**src/rtl/fetch_stage_if.sv**
```systemverilog
// Instruction-memory port between the fetch stage and the memory system.
// The fetch stage is the master: it drives the request and the byte address;
// the memory answers with ready, ten bytes of data, and an address-error flag.
interface fetch_stage_if;
    logic        imem_req;
    logic [63:0] imem_addr;
    logic        imem_ready;
    logic [79:0] imem_rdata;
    logic        imem_err;

    modport master (
        output imem_req,
        output imem_addr,
        input  imem_ready,
        input  imem_rdata,
        input  imem_err
    );

    modport slave (
        input  imem_req,
        input  imem_addr,
        output imem_ready,
        output imem_rdata,
        output imem_err
    );
endinterface

```
**src/rtl/fetch_stage.sv**
```systemverilog
// Y86-64 fetch stage: holds the predicted PC and fetches one instruction at a
// time over the imem port. It splits the instruction into fields, computes
// valP and the predicted PC, and applies redirects from M (mispredicted jXX)
// and W (ret).
// Optional feature: define FETCH_IFUN_CHECK_EN to flag invalid ifun codes as INS.
module fetch_stage #(
    parameter logic [63:0] RESET_PC = 64'h0
) (
    input  logic          clk_i,
    input  logic          reset_i,
    input  logic          f_stall_i,
    input  logic [3:0]    m_icode_i,
    input  logic          m_cnd_i,
    input  logic [63:0]   m_vala_i,
    input  logic [3:0]    w_icode_i,
    input  logic [63:0]   w_valm_i,
    fetch_stage_if.master imem,
    output logic          f_valid_o,
    output logic [3:0]    f_icode_o,
    output logic [3:0]    f_ifun_o,
    output logic [3:0]    f_ra_o,
    output logic [3:0]    f_rb_o,
    output logic [63:0]   f_valc_o,
    output logic [63:0]   f_valp_o,
    output logic [63:0]   f_predpc_o,
    output logic [2:0]    f_stat_o
);

    localparam logic [2:0] StatAok = 3'd1;
    localparam logic [2:0] StatHlt = 3'd2;
    localparam logic [2:0] StatAdr = 3'd3;
    localparam logic [2:0] StatIns = 3'd4;

    typedef enum logic [1:0] {StReq, StDrop, StHold, StHalted} state_e;

    state_e      state_q, state_d;
    logic [63:0] pc_q, pc_d;
    logic [63:0] tgt_q, tgt_d;
    logic [79:0] data_q, data_d;
    logic        err_q, err_d;

    logic        redirect;
    logic [63:0] redirect_pc;

    logic [3:0]  dec_icode, dec_ifun;
    logic        need_regs, need_valc, ifun_bad;
    logic [63:0] dec_valc, dec_valp;
    logic [2:0]  dec_stat;

    // Redirect sources; a mispredicted branch in M wins over a ret in W.
    always_comb begin
        redirect    = 1'b0;
        redirect_pc = 64'h0;
        if (m_icode_i == 4'h7 && !m_cnd_i) begin
            redirect    = 1'b1;
            redirect_pc = m_vala_i;
        end else if (w_icode_i == 4'h9) begin
            redirect    = 1'b1;
            redirect_pc = w_valm_i;
        end
    end

    // Decode the captured instruction bytes against the PC they came from.
    always_comb begin
        dec_icode = data_q[7:4];
        dec_ifun  = data_q[3:0];
        need_regs = 1'b0;
        need_valc = 1'b0;
        ifun_bad  = 1'b0;
        unique case (dec_icode)
            4'h2, 4'h6, 4'hA, 4'hB: need_regs = 1'b1;
            4'h3, 4'h4, 4'h5: begin
                need_regs = 1'b1;
                need_valc = 1'b1;
            end
            4'h7, 4'h8: need_valc = 1'b1;
            default: ;
        endcase
`ifdef FETCH_IFUN_CHECK_EN
        unique case (dec_icode)
            4'h6:       ifun_bad = (dec_ifun > 4'h3);
            4'h2, 4'h7: ifun_bad = (dec_ifun > 4'h6);
            default:    ifun_bad = (dec_ifun != 4'h0);
        endcase
`endif
        // Constant follows the register byte when there is one.
        if (!need_valc) begin
            dec_valc = 64'h0;
        end else if (need_regs) begin
            dec_valc = data_q[79:16];
        end else begin
            dec_valc = data_q[71:8];
        end
        dec_valp = pc_q + 64'd1 + {63'd0, need_regs} + (need_valc ? 64'd8 : 64'd0);
        if (err_q) begin
            dec_stat = StatAdr;
        end else if (dec_icode > 4'hB || ifun_bad) begin
            dec_stat = StatIns;
        end else if (dec_icode == 4'h0) begin
            dec_stat = StatHlt;
        end else begin
            dec_stat = StatAok;
        end
    end

    // Present the decoded instruction in HOLD, otherwise a nop bubble.
    always_comb begin
        f_valid_o  = 1'b0;
        f_icode_o  = 4'h1;
        f_ifun_o   = 4'h0;
        f_ra_o     = 4'hF;
        f_rb_o     = 4'hF;
        f_valc_o   = 64'h0;
        f_valp_o   = 64'h0;
        f_predpc_o = 64'h0;
        f_stat_o   = StatAok;
        if (state_q == StHold) begin
            f_valid_o = 1'b1;
            f_icode_o = dec_icode;
            f_stat_o  = dec_stat;
            if (dec_stat == StatIns || dec_stat == StatAdr) begin
                f_ra_o = 4'h0;
                f_rb_o = 4'h0;
            end else begin
                f_ifun_o   = dec_ifun;
                f_ra_o     = need_regs ? data_q[15:12] : 4'hF;
                f_rb_o     = need_regs ? data_q[11:8] : 4'hF;
                f_valc_o   = dec_valc;
                f_valp_o   = dec_valp;
                f_predpc_o = (dec_icode == 4'h7 || dec_icode == 4'h8) ? dec_valc : dec_valp;
            end
        end
    end

    // Fetch FSM next state and memory request.
    always_comb begin
        state_d        = state_q;
        pc_d           = pc_q;
        tgt_d          = tgt_q;
        data_d         = data_q;
        err_d          = err_q;
        imem.imem_req  = 1'b0;
        imem.imem_addr = pc_q;
        unique case (state_q)
            StReq: begin
                imem.imem_req = 1'b1;
                if (imem.imem_ready) begin
                    if (redirect) begin
                        pc_d = redirect_pc;
                    end else begin
                        data_d  = imem.imem_rdata;
                        err_d   = imem.imem_err;
                        state_d = StHold;
                    end
                end else if (redirect) begin
                    // Request must stay stable until answered, so park the target.
                    tgt_d   = redirect_pc;
                    state_d = StDrop;
                end
            end
            StDrop: begin
                imem.imem_req = 1'b1;
                if (redirect) begin
                    tgt_d = redirect_pc;
                end
                if (imem.imem_ready) begin
                    pc_d    = redirect ? redirect_pc : tgt_q;
                    state_d = StReq;
                end
            end
            StHold: begin
                if (redirect) begin
                    pc_d    = redirect_pc;
                    state_d = StReq;
                end else if (f_stall_i) begin
                    state_d = StHold;
                end else if (dec_stat != StatAok) begin
                    state_d = StHalted;
                end else begin
                    pc_d    = f_predpc_o;
                    state_d = StReq;
                end
            end
            StHalted: begin
                if (redirect) begin
                    pc_d    = redirect_pc;
                    state_d = StReq;
                end
            end
            default: state_d = StReq;
        endcase
    end

    // State registers with synchronous reset.
    always_ff @(posedge clk_i) begin
        if (reset_i) begin
            state_q <= StReq;
            pc_q    <= RESET_PC;
            tgt_q   <= 64'h0;
            data_q  <= 80'h0;
            err_q   <= 1'b0;
        end else begin
            state_q <= state_d;
            pc_q    <= pc_d;
            tgt_q   <= tgt_d;
            data_q  <= data_d;
            err_q   <= err_d;
        end
    end

endmodule
```
**src/flat_wrapper.sv**
```systemverilog
// flat-port wrapper written by rule: the top's interface ports become plain ports
module fetch_stage_flat 
#(
    parameter logic [63:0] RESET_PC = 64'h0
)
  (clk_i, reset_i, f_stall_i, m_icode_i, m_cnd_i, m_vala_i, w_icode_i, w_valm_i, f_valid_o, f_icode_o, f_ifun_o, f_ra_o, f_rb_o, f_valc_o, f_valp_o, f_predpc_o, f_stat_o, imem_imem_req, imem_imem_addr, imem_imem_ready, imem_imem_rdata, imem_imem_err);
  fetch_stage_if imem_i ();
  input  logic clk_i;
  input  logic reset_i;
  input  logic f_stall_i;
  input  logic [3:0] m_icode_i;
  input  logic m_cnd_i;
  input  logic [63:0] m_vala_i;
  input  logic [3:0] w_icode_i;
  input  logic [63:0] w_valm_i;
  output logic f_valid_o;
  output logic [3:0] f_icode_o;
  output logic [3:0] f_ifun_o;
  output logic [3:0] f_ra_o;
  output logic [3:0] f_rb_o;
  output logic [63:0] f_valc_o;
  output logic [63:0] f_valp_o;
  output logic [63:0] f_predpc_o;
  output logic [2:0] f_stat_o;
  output wire logic [$bits(imem_i.imem_req)-1:0] imem_imem_req;
  output wire logic [$bits(imem_i.imem_addr)-1:0] imem_imem_addr;
  input wire logic [$bits(imem_i.imem_ready)-1:0] imem_imem_ready;
  input wire logic [$bits(imem_i.imem_rdata)-1:0] imem_imem_rdata;
  input wire logic [$bits(imem_i.imem_err)-1:0] imem_imem_err;
  assign imem_imem_req = imem_i.imem_req;
  assign imem_imem_addr = imem_i.imem_addr;
  assign imem_i.imem_ready = imem_imem_ready;
  assign imem_i.imem_rdata = imem_imem_rdata;
  assign imem_i.imem_err = imem_imem_err;
  fetch_stage #(.RESET_PC(RESET_PC)) u_core (.clk_i(clk_i), .reset_i(reset_i), .f_stall_i(f_stall_i), .m_icode_i(m_icode_i), .m_cnd_i(m_cnd_i), .m_vala_i(m_vala_i), .w_icode_i(w_icode_i), .w_valm_i(w_valm_i), .imem(imem_i), .f_valid_o(f_valid_o), .f_icode_o(f_icode_o), .f_ifun_o(f_ifun_o), .f_ra_o(f_ra_o), .f_rb_o(f_rb_o), .f_valc_o(f_valc_o), .f_valp_o(f_valp_o), .f_predpc_o(f_predpc_o), .f_stat_o(f_stat_o));
endmodule
```
**config.mk**
```make
export PLATFORM = ihp-sg13g2
export DESIGN_NAME = fetch_stage_flat
export DESIGN_NICKNAME = d
export VERILOG_FILES = /design/src/rtl/fetch_stage_if.sv /design/src/rtl/fetch_stage.sv /design/src/flat_wrapper.sv
export SDC_FILE = /design/constraint.sdc
export NUM_CORES = 1
export LEC_CHECK = 0
export CORE_MARGIN = 20
export CORE_UTILIZATION = 50
export DETAILED_ROUTE_END_ITERATION = 6
export DONT_BUFFER_PORTS = 1
export PLACE_DENSITY = 0.66
export SETUP_SLACK_MARGIN = 0.2
export SLEW_MARGIN = 25
export SYNTH_ARGS = -nofsm -noshare
export SYNTH_HDL_FRONTEND = slang
export SYNTH_SLANG_ARGS = --single-unit
```
**constraint.sdc**
```tcl
create_clock -name clk_i -period 6.8 [get_ports clk_i]
set_clock_uncertainty 0.1 [all_clocks]
set_input_delay 2.04 -clock clk_i [delete_from_list [all_inputs] [get_ports clk_i]]
set_output_delay 2.04 -clock clk_i [all_outputs]
set_load 0.01 [all_outputs]
```
# Word-level counts from Yosys, hierarchy flattened
# Cells that the tools add are included.
[op_classes]
n_lt_le_gt_ge = 1
n_mux = 50
addsub = 3
reduce_logical = 14
n_eq_ne = 25
bitwise = 1
[op_table]
columns = ["cell", "n"]
rows = [
  ["$mux W64", 19],
  ["$pmux W64 S4", 1],
  ["$pmux W64 S2", 1],
  ["$add A64 B1 Y64", 1],
  ["$add A64 B1 Y64 const B", 1],
  ["$add A64 B64 Y64", 1],
  ["$mux W4", 10],
  ["$eq A4 B3 Y1 const B", 5],
  ["$mux W2", 9],
  ["$eq A4 B4 Y1 const B", 4],
  ["$mux W3", 3],
  ["$ne A3 B2 Y1 const B", 3],
  ["$eq A4 B2 Y1 const B", 2],
  ["$pmux W2 S4", 1],
  ["$reduce_and A4 Y1", 2],
  ["$reduce_or A7 Y1", 1],
  ["$mux W1", 6],
  ["$ne A2 B2 Y1 const B", 3],
  ["$reduce_or A5 Y1", 1],
  ["$eq A2 B2 Y1 const B", 2],
  ["$gt A4 B4 Y1 const B", 1],
  ["$logic_not A4 Y1", 1],
  ["$eq A3 B2 Y1 const B", 1],
  ["$eq A3 B3 Y1 const B", 1],
  ["13 further kinds", 14],
]
[totals]
elab_cells = 99
in_bits = 222
ff_bits = 211

# Logic depth before layout (Yosys ltp)
# Gate-level depths: netlist (run 1).
[logic_depth]
ltp_word = 12
mapped_depth = 14
ltp_nobuf = 8

# Worst setup path after synthesis (run 1)
# No wires, ideal clock.
[synth_path]
kind = "flip-flop to output port"
start = "reg u_core.pc_q[25], in the netlist u_core.imem.imem_addr[25]"
end = "out f_predpc_o[46]"
slack_ns = 2.978
t_required_ns = 4.660
stages_incl_launch_ff = 13
n_path_buf = 4
t_arrival_ns = 1.682
cell_sequence = "dfrbpq_1 > buf_8 > and4_1 > buf_8 > and4_1 > buf_8 > nand4_1 > buf_4 > nor3_2 > nand4_1 > xor2_1 > o21ai_1 > and2_1"
[synth_between]
elab_chain_len = 6
[synth_rtl]
columns = ["element", "line_no", "rtl"]
rows = [
  ["start, declared", "fetch_stage.sv:37", "logic [63:0] pc_q, pc_d;"],
  ["start signal, assigned", "fetch_stage.sv:204", "pc_q <= pc_d;"],
  ["$add A64 B1 Y64 (2 in a row)", "fetch_stage.sv:94", "dec_valp = pc_q + 64'd1 + {63'd0, need_regs} + (need_valc ? 64'd8 : 64'd0);"],
  ["$add A64 B64 Y64", "fetch_stage.sv:94", ""],
  ["$mux W64", "fetch_stage.sv:130", "f_predpc_o = (dec_icode == 4'h7 || dec_icode == 4'h8) ? dec_valc : dec_valp;"],
  ["$mux W64", "fetch_stage.sv:121", "if (dec_stat == StatIns || dec_stat == StatAdr) begin"],
  ["$mux W64", "fetch_stage.sv:117", "if (state_q == StHold) begin"],
  ["end, declared", "flat_wrapper.sv:23", "output logic [63:0] f_predpc_o;"],
]
# Every way passes these cells.

# Final worst setup path (run 1)
[layout_path]
start = "reg u_core.data_q[6]"
end = "out f_predpc_o[62]"
[layout_between]
elab_chain_len = 8
elab_cells_between_ends = 30
cone_classes = "add/sub: 2; order compare: 1; eq/ne: 11; mux: 11; reduce/logical: 5"
[layout_rtl]
columns = ["element", "line_no", "rtl"]
rows = [
  ["start, declared", "fetch_stage.sv:39", "logic [79:0] data_q, data_d;"],
  ["start signal, assigned", "fetch_stage.sv:206", "data_q <= data_d;"],
  ["$eq A4 B2 Y1 (tied with other cells)", "fetch_stage.sv:70", "unique case (dec_icode)"],
  ["$reduce_or A7 Y1 (no line) (tied with other cells)", "n/a", ""],
  ["$mux W1 / $mux W3 (equally long branches)", "fetch_stage.sv:70, fetch_stage.sv:97", ""],
  ["$add A64 B1 Y64 (tied with other cells)", "fetch_stage.sv:94", ""],
  ["$add A64 B64 Y64 (tied with other cells)", "fetch_stage.sv:94", ""],
  ["$mux W64 / $logic_or A1 B1 Y1 (equally long branches)", "fetch_stage.sv:130, fetch_stage.sv:121", ""],
  ["$mux W64 *", "fetch_stage.sv:121", ""],
  ["$mux W64 *", "fetch_stage.sv:117", ""],
]
# Every way passes the cells marked *; elsewhere a longest branch is shown, timed or not.

==> flow_summary.toml, run 1 <==
[layout]
area_growth_pct = 7.93
fillCellCount = 3274
area.sequential_um2 = 10300
final_nets = 2615
diodes = 0
final_area_um2 = 31100
multi_input_area_um2 = 15700
drive_above_1_share = 0.0196

[critical_path]
required_ns = 4.66
slowest_stage = "a221oi_1"
worstSetupPathType = "flip-flop to output pin"
crit_fanout = 8
slowest_delay_ns = 0.62
ff2ff_setup_slack_ns = 3.72
worstRegToRegCells = 11
end_kind = "output pin"
startpoint_type = "flip-flop"
crit_chain = "nor2b_2 > a221oi_1 > or2_1 > a221oi_1 > buf_2 > buf_1 > buf_1 > nand4_1 > xnor2_1 > nor2_1 > nor2_1"
worstPathArrival_ns = 3.16

[run_status]
status = "finished clean"

[synthesis]
yosys.area_share.simple = 0.283
synth-xor-area-share = 0.0317
synthMuxAreaShare = 0.0390
syn_area_um2 = 28800
yosysSeqAreaShare = 0.359
synth.avg_cell_area_um2 = 13.1
synth_ff_type = "dfrbpq_1"
synth_comb_area_leader = "simple AND/OR/NAND/NOR gates"
ys_ff_latch = 211
synthDistinctLibCells = 34
synth_cells = 2207
synth-compound-area-share = 0.191
yosys_warnings = 1

[route]
wl_per_cell_um = 41.8
vias = 16824
ant_nets = 0
totalWireLength_mm = 100
first_pass_iters = 7
metal3_length_mm = 45.9
drt_iter0_drc = 1531
vias_per_cell = 7.03
drt-metal2-wl_mm = 44.6
drc_errors = 0
routed-wl-metal4_mm = 9.27

[floorplan]
taps = 0
rows = 62
dieHeight_um = 280
dieArea_um2 = 78400
die_x_um = 280
initial_utilization = 0.513
pin_count = 499
core_um2 = 56100

[sta]
drv_fanout = 0
setup_ws_ns = 1.50
max_freq_ghz = 0.189
whs_ns = 0.195
rsz0062_at_grt = "no"
finalCritPeriodShare = 0.779
slew_headroom = 0.469
worst_slew_pin_slew_ns = 1.33
finalSetupViolCount = 0
post-route-min-period_ns = 5.30
finalMaxSlewViolations = 0
hold_viol_final = 0
tns_ns = 0

[placed_design]
dp_hpwl_mm = 83.3
port_buffers = 0
routabilityCongestion = 0.623
placed_cell_area_um2 = 29700
pre_cts_ws_ns = 1.94

[min_path]
min_path_type = "flip-flop to flip-flop"
whs_path_depth = 2

[clock_tree]
clkLatencyLatePin_ns = 0.32
postCtsResizedCells = 0
cts_setup_buffers = 0
clkTransAtPathRegs_ns = 0.03
h-tree-depth = 2
ctsLongestPathBuffers = 3
cts_tree = "built"
cts.sinks = 211
root_buffer = "buf_8"
numCtsBuffers = 32
postCtsHoldBufs = 0

[pwr]
powerDensity_nw_per_um2 = 105
p_leak_nw = 1670
vdd_drop_max_uv = 4020
p_total_w = 0.00326

[global_route]
grt_pass1_wl_mm = 138
grt_use_total = 0.161
grt_max_degree = 203
grt_pass1_vias = 16087
antenna_found_initial = 0
gr-total-overflow = 0

[job]
maxCapViolCount = 0
Yosys cell counts (all sizes together), types with 21 or more instances:
| library cell | instances | area share |
|---|---|---|
| dfrbpq | 211 | 0.36 |
| and2 | 122 | 0.038 |
| o21ai | 197 | 0.062 |
| a22oi | 36 | 0.014 |
| nor3 | 35 | 0.012 |
| inv | 99 | 0.019 |
| mux2 | 62 | 0.039 |
| buf | 269 | 0.078 |
| nand4 | 21 | 0.0079 |
| a21o | 26 | 0.011 |
| xnor2 | 44 | 0.022 |
| nand3 | 150 | 0.047 |
| nand2 | 305 | 0.077 |
| a21oi | 189 | 0.059 |
| nand2b | 66 | 0.021 |
| a221oi | 89 | 0.045 |
| nor2 | 178 | 0.045 |
stage by stage:
step / utilization / std cells
final: 0.554 / 2393
after floorplan: - / 2417
after global placement: 0.529 / 2359
after detailed placement: 0.529 / 2359
after CTS: 0.554 / 2393
after global routing: 0.554 / 2393
sequential cells by signal (all words and copies together), names as in the netlist:
| name | flops |
|---|---|
| u_core.data_q | 80 |
| u_core.imem.imem_addr | 64 |
| u_core.tgt_q | 64 |
| u_core.state_q | 2 |
| u_core.err_q | 1 |
routing by layer:
| layer | vias to the layer above | track usage | part of all wire |
|---|---|---|---|
| Metal5 | - | 0 | 0.0019 |
| Metal4 | 19 | 0.0201 | 0.093 |
| Metal3 | 984 | 0.262 | 0.46 |
| Metal2 | 8018 | 0.374 | 0.45 |
| Metal1 | 7803 | - | - |
critical path: cells and delay by family (launching register included):
kind                      cells  cell delay [ns]
AOI/OAI and AO/OA             2             0.85
xor gates and xnor gates      1             0.24
buffers and inverters         3             0.66
DFF                           1             0.25
and+or+nand+nor               5             0.84
final timing paths:
| kind | endpoint | startpoint |
|---|---|---|
| setup / recovery | f_predpc_o[62] | u_core.data_q[6] |
| hold / removal | u_core.data_q[3] | u_core.data_q[3] |
| setup reg to reg | u_core.imem.imem_addr[62] | u_core.data_q[6] |
| hold reg to reg | u_core.data_q[3] | u_core.data_q[3] |
placed cells by master (no fill, tap or decap), types with 4 or more instances in the layout:
cell      count
buf_8         6
a21oi_1     189
or3_1         4
and2_1      122
and4_1        6
xor2_1       19
nor4_1       17
dfrbpq_1    211
nand3b_1      7
tiehi       211
or2_1        20
nand3_1     150
a22oi_1      36
buf_16       29
nand2_1     305
o21ai_1     197
nor3_1       33
xnor2_1      44
nor2b_1      11
buf_1       205
inv_1        99
and3_1       18
nand4_1      21
buf_2         4
a21o_1       26
nor2_1      176
a221oi_1     89
mux2_1       62
nand2b_1     66
power by group:
part	internal, W	switching (W)	total [W]
clock network	0.000670	0.000402	0.00107
logic	0.000120	0.000275	0.000396
registers	0.00175	0.0000378	0.00179
logic make-up (layout without fill, tap and decap cells):
group	after synthesis	after routing
flops	211	211
other cells	1	211
compound gates	537	537
buf+inv	368	344
mux	62	62
xor+xnor	63	63
simple gates	965	965
area by class of cell:
class / instances / area share
clock buffers: 34 / 0.0461
multi-input cells: 1627 / 0.505
flip-flops and latches: 211 / 0.332
tie cells: 211 / 0.0492
inverters: 99 / 0.0173
repair buffers: 211 / 0.0502
(Power assumes the default switching activity.)
==> run 2, diff against run 1 <==
--- a/config.mk
+++ b/config.mk
@@ -5,11 +5,12 @@
 export SDC_FILE = /design/constraint.sdc
 export NUM_CORES = 1
 export LEC_CHECK = 0
+export ABC_AREA = 1
 export CORE_MARGIN = 20
 export CORE_UTILIZATION = 50
 export DETAILED_ROUTE_END_ITERATION = 6
 export DONT_BUFFER_PORTS = 1
-export PLACE_DENSITY = 0.66
+export PLACE_DENSITY = 0.69
 export SETUP_SLACK_MARGIN = 0.2
 export SLEW_MARGIN = 25
 export SYNTH_ARGS = -nofsm -noshare
==> constraint.sdc (replaced) <==
create_clock -name clk_i -period 4.8 [get_ports clk_i]
set_clock_uncertainty 0.1 [all_clocks]
set_input_delay 1.44 -clock clk_i [delete_from_list [all_inputs] [get_ports clk_i]]
set_output_delay 1.44 -clock clk_i [all_outputs]
set_load 0.01 [all_outputs]
==> run 2 against run 1 <==
- the flow now finishes with violations (negative setup slack)
- critical path depth rose by 24
- final area fell by 1.8%
- power rose by 110%
- sequential power rose by 84%
- wire length fell by 17%
- non-clock buffer count rose by 148
==> flow_summary.toml, run 2 <==
[run_status]
status = "finished with violations"
violations = "negative setup slack"

[sta]
whs_ns = 0.193
slew_headroom = 0.831
finalSetupViolCount = 53
max_freq_ghz = 0.198
drv_fanout = 0
rsz0062_at_grt = "yes"
worst_slew_pin_slew_ns = 0.424
finalCritPeriodShare = 1.05
finalMaxSlewViolations = 0
hold_viol_final = 0
setup_ws_ns = -0.239
post-route-min-period_ns = 5.04

[layout]
diodes = 0
area_growth_pct = 19.0
regMostFlops = "u_core.data_q"
final_cell_mix = "426 x o21ai_1, 298 x buf_1, 259 x inv_1, 235 x nand2_1, 211 x tiehi"
layout_commonest_cell = "o21ai_1"
largest_register_ffs = 80
utilization = 0.606
final_nets = 2723
finalNonFillerCells = 2501
drive_above_1_share = 0.0900

[synthesis]
yosysSeqAreaShare = 0.403
synth.top_cell.area_share = 0.403
yosys_warnings = 1
synth_common_cells = "426 x o21ai_1, 266 x inv_1, 260 x nand2_1"
synth.area.top_cells = "dfrbpq_1 40%, o21ai_1 15%, nand2_1 7.4%"
synth_most_common_cell = "o21ai_1"
synthDistinctLibCells = 33
synth.avg_cell_area_um2 = 12.4
synth_ff_type = "dfrbpq_1"
ys_ff_latch = 211
yosysTopAreaCell = "dfrbpq_1"
syn_area_um2 = 25700
synth_cells = 2072

[critical_path]
startpoint_type = "flip-flop"
crit_fanout = 5
crit_start = "u_core.data_q[6]"
slowest_delay_ns = 0.24
required_ns = 3.26
end_kind = "output pin"
worstPathArrival_ns = 3.50
worst_r2r_startpoint = "u_core.data_q[6]"
worstSetupPathType = "flip-flop to output pin"
crit_top_cell = "buf_1"
slowest_stage = "dfrbpq_2"

[clock_tree]
cts_tree = "built"
root_buffer = "buf_8"
postCtsHoldBufs = 0
h-tree-depth = 2
ctsLongestPathBuffers = 3
numCtsBuffers = 32
cts.sinks = 211
clkTransAtPathRegs_ns = 0.03
clkLatencyLatePin_ns = 0.31

[route]
vias = 15713
vias_per_cell = 6.28
routed-wl-metal4_mm = 7.51
drc_errors = 0
drt_iter0_drc = 1381
first_pass_iters = 5
drt-metal2-wl_mm = 37.1
totalWireLength_mm = 83.1
metal3_length_mm = 38.3
wl_per_cell_um = 33.2
ant_nets = 0

[pwr]
p_sw_w = 0.00227
pwr-share-seq = 0.485
swShare = 0.334
clkPwrFrac = 0.219
powerDensity_nw_per_um2 = 223
pwr-share-comb = 0.295
p_leak_nw = 1370
p_int_w = 0.00453
vdd_drop_max_uv = 6610

[placed_design]
port_buffers = 0
dp_hpwl_mm = 67.1
placed_cells = 2310
routabilityCongestion = 0.628

[global_route]
grt_max_degree = 90
grt_pass1_vias = 14746
grt_use_total = 0.145
gr-total-overflow = 0
grt_pass1_wl_mm = 116
antenna_found_initial = 0

[floorplan]
dieArea_um2 = 71000
taps = 0
rows = 59
pin_count = 499
initial_utilization = 0.509
die_x_um = 267
core_um2 = 50400
dieHeight_um = 267

[min_path]
min_path_type = "flip-flop to flip-flop"
worstHoldStart = "u_core.data_q[76]"

[job]
maxCapViolCount = 0
[run 2: cell count changes after synthesis, moves of 24 or more]
cell	delta
nor2_1	+42
mux2_1	-62
a22oi_1	-28
buf_1	-31
a221oi_1	-58
inv_1	+167
a21o_1	-24
nand2_1	-45
and2_1	-120
nand3_1	-112
buf_2	-51
nand2b_1	+46
o21ai_1	+229
[run 2: critical path: cells and delay by family, from the launching register on]
| family | cells | cell delay [ns] |
|---|---|---|
| AO/OA/AOI/OAI | 3 | 0.41 |
| flip-flops | 1 | 0.24 |
| AND/OR/NAND/NOR | 10 | 1.00 |
| buffers and inverters | 22 | 1.55 |
[run 2: through the flow]
step	instance area, um2	power, W	TNS [ns]	worst slack [ns]
3_3_place_gp	27300	0.00512	0	0.102
3_5_place_dp	27300	0.00515	-0.0504	-0.0504
6_report	30500	0.00680	-4.14	-0.239
5_1_grt	30500	0.00709	-18.63	-0.387
4_1_cts	29800	0.00667	0	0.0100
2_1_floorplan	27200	0.00447	0	0.801
[run 2: final timing paths]
kind,endpoint,slack (ns),cells after the start
worst max register to register,u_core.imem.imem_addr[15],1.12,36
worst min-delay path,u_core.data_q[76],0.19,2
worst min register to register,u_core.data_q[76],0.19,2
worst max-delay path,f_predpc_o[17],-0.24,35
[run 2: power by group through the flow]
stage / Combinational (W) / Clock [W] / Sequential (W)
floorplan: 0.00133 / 0 / 0.00315
global placement: 0.00181 / 0 / 0.00331
detailed placement: 0.00184 / 0 / 0.00331
CTS: 0.00189 / 0.00149 / 0.00330
global route: 0.00220 / 0.00155 / 0.00334
finish: 0.00201 / 0.00149 / 0.00330
[run 2: cell type report]
| cell class | count | area (um2) |
|---|---|---|
| inverter | 269 | 1520 |
| clock buffer | 34 | 1430 |
| multi-input combinational | 1417 | 12900 |
| fill | 2817 | 19900 |
| timing repair buffer | 359 | 2840 |
| sequential | 211 | 10300 |
| tie | 211 | 1530 |
[run 2: routing by layer]
| metal | global-route usage | vias up | share of wire |
|---|---|---|---|
| Metal1 | - | 7514 | - |
| Metal2 | 0.336 | 7276 | 0.45 |
| Metal4 | 0.0124 | 19 | 0.090 |
| Metal5 | 0 | - | 0.0016 |
| Metal3 | 0.241 | 904 | 0.46 |
[run 2: repair_timing]
action | in CTS | in global routing
pin swaps | 38 | 62
setup buffers | 108 | 49
endpoints found under the setup margin | 53 | 107
resized for setup | 59 | 108
[run 2: cells by family after synthesis]
| group | after synthesis | share of synthesized area |
|---|---|---|
| simple gates | 721 | 0.226 |
| compound gates | 661 | 0.242 |
| xor+xnor | 35 | 0.0198 |
| other cells | 1 | 0.000283 |
| flops | 211 | 0.403 |
| buf+inv | 443 | 0.110 |
==> run 3, diff against run 2 <==
--- a/config.mk
+++ b/config.mk
@@ -10,7 +10,7 @@
 export CORE_UTILIZATION = 50
 export DETAILED_ROUTE_END_ITERATION = 6
 export DONT_BUFFER_PORTS = 1
-export PLACE_DENSITY = 0.69
+export PLACE_DENSITY = 0.67
 export SETUP_SLACK_MARGIN = 0.2
 export SLEW_MARGIN = 25
 export SYNTH_ARGS = -nofsm -noshare
==> constraint.sdc (replaced) <==
create_clock -name clk_i -period 6.45 [get_ports clk_i]
set_clock_uncertainty 0.1 [all_clocks]
set_input_delay 1.935 -clock clk_i [delete_from_list [all_inputs] [get_ports clk_i]]
set_output_delay 1.935 -clock clk_i [all_outputs]
set_load 0.01 [all_outputs]
==> run 3 against run 2 <==
- the run now ends clean
- combinational power is 32% lower
- register-to-register slack better by 1.3 ns
- die area stayed put
- setup slack better by 0.77 ns
- flip-flop and latch count stayed put
- clock-buffer cell count stayed put
- power is 27% lower
- utilization is 3.6 points lower
- final area is 5.9% lower
- worst hold slack worse by 0.00078 ns
- critical path type unchanged
- critical endpoint is now f_predpc_o[62]
- largest cell class unchanged
- largest power group unchanged
- highest routed layer unchanged
==> flow_summary.toml, run 3 (synthesis gave the netlist of run 2 again) <==
[pwr]
pwr-share-comb = 0.278
p_sw_w = 0.00160
swShare = 0.325
p_leak_nw = 1450
p_int_w = 0.00333
vdd_drop_max_uv = 5100
clkPwrFrac = 0.225
powerDensity_nw_per_um2 = 172
pwr-share-seq = 0.497

[placed_design]
pre_cts_ws_ns = 0.541
routabilityCongestion = 0.646
dp_hpwl_mm = 66.3
placed_cell_area_um2 = 27300
port_buffers = 0

[global_route]
grt_pass1_wl_mm = 111
gr-total-overflow = 0
grt_pass1_vias = 14181
antenna_found_initial = 0
grt_max_degree = 90
grt_use_total = 0.138

[critical_path]
worstPathArrival_ns = 3.89
worstSetupPathType = "flip-flop to output pin"
end_kind = "output pin"
crit_fanout = 7
startpoint_type = "flip-flop"
required_ns = 4.41

[layout]
diodes = 0
largest_register_ffs = 80
area_growth_pct = 11.9
regMostFlops = "u_core.data_q"
final_area_um2 = 28700
drive_above_1_share = 0.0274
layout_commonest_cell = "o21ai_1"
final_nets = 2560
final_cell_mix = "426 x o21ai_1, 266 x inv_1, 260 x nand2_1, 217 x nor2_1"

[sta]
finalCritPeriodShare = 0.918
post-route-min-period_ns = 5.92
tns_ns = 0
slew_headroom = 0.786
max_freq_ghz = 0.169
rsz0062_at_grt = "no"
whs_ns = 0.192
hold_viol_final = 0
finalSetupViolCount = 0
drv_fanout = 0
setup_ws_ns = 0.527
worst_slew_pin_slew_ns = 0.536
finalMaxSlewViolations = 0

[floorplan]
dieArea_um2 = 71000
die_x_um = 267
dieHeight_um = 267
rows = 59
core_um2 = 50400
taps = 0
pin_count = 499
initial_utilization = 0.509

[route]
vias_per_cell = 6.26
drt_iter0_drc = 1091
drc_errors = 0
totalWireLength_mm = 77.9
first_pass_iters = 4
wl_per_cell_um = 33.3
ant_nets = 0
vias = 14642

[clock_tree]
h-tree-depth = 2
ctsLongestPathBuffers = 3
clkLatencyLatePin_ns = 0.31
postCtsHoldBufs = 0
numCtsBuffers = 32
cts_tree = "built"
clkTransAtPathRegs_ns = 0.03
cts.sinks = 211
root_buffer = "buf_8"

[job]
maxCapViolCount = 0

[run_status]
status = "finished clean"

[min_path]
min_path_type = "flip-flop to flip-flop"
[run 3: critical path: stages (launching register included)]
cell and delay, ns:
dfrbpq_1 0.28, inv_8 0.05, nor2_2 0.06, nand2_2 0.06, nand3_1 0.09, nand2_2 0.08
nor2b_2 0.09, a21oi_2 0.12, nor3_2 0.17, nand4_1 0.28, nor3_2 0.18, nand4_1 0.35
nor3_2 0.23, nand4_1 0.30, nor3_2 0.20, nand4_1 0.20, buf_4 0.14, nor3_2 0.21
nand2_2 0.11, xor2_1 0.13, o21ai_1 0.23
[run 3: timing repair]
item | CTS | global route
setup endpoints to repair | 0 | 28
setup buffers | 0 | 3
resized for setup | 0 | 2
[run 3: final timing paths]
| check | from | end | slack (ns) | cells past startpoint |
|---|---|---|---|---|
| hold / removal | u_core.data_q[0] | u_core.data_q[0] | 0.19 | 2 |
| setup / recovery | u_core.data_q[6] | f_predpc_o[62] | 0.53 | 20 |
| setup reg to reg | u_core.data_q[6] | u_core.imem.imem_addr[62] | 2.42 | 22 |
| hold reg to reg | u_core.data_q[0] | u_core.data_q[0] | 0.19 | 2 |
[run 3: final cells by class]
class | instances | area (um2)
Tie cell | 211 | 1530
Sequential cell | 211 | 10300
Clock buffer | 34 | 1430
Timing Repair Buffer | 196 | 1430
Fill cell | 2964 | 21700
Inverter | 269 | 1490
Multi-Input combinational cell | 1417 | 12500
[run 3: per-stage QoR]
stage,total power [W],utilization,std cells
after floorplan,0.00333,-,2282
after global placement,0.00380,0.541,2301
after detailed placement,0.00382,0.541,2301
after CTS,0.00492,0.569,2335
after global routing,0.00516,0.570,2338
final,0.00494,0.570,2338
[run 3: routing by layer]
| metal | vias up | wire, um | GRT usage | share of wire |
|---|---|---|---|---|
| Metal1 | 7184 | - | - | - |
| Metal2 | 6851 | 36400 | 0.323 | 0.47 |
| Metal3 | 604 | 37300 | 0.237 | 0.48 |
| Metal4 | 3 | 4190 | 0.00325 | 0.054 |
| Metal5 | - | 41 | 0 | 0.00053 |
[run 3: power groups by stage]
stage / registers (W) / clock network, W / logic, W
global placement: 0.00246 / 0 / 0.00133
finish: 0.00245 / 0.00111 / 0.00137
CTS: 0.00246 / 0.00111 / 0.00135
global route: 0.00248 / 0.00116 / 0.00152
detailed placement: 0.00247 / 0 / 0.00135
floorplan: 0.00234 / 0 / 0.000987
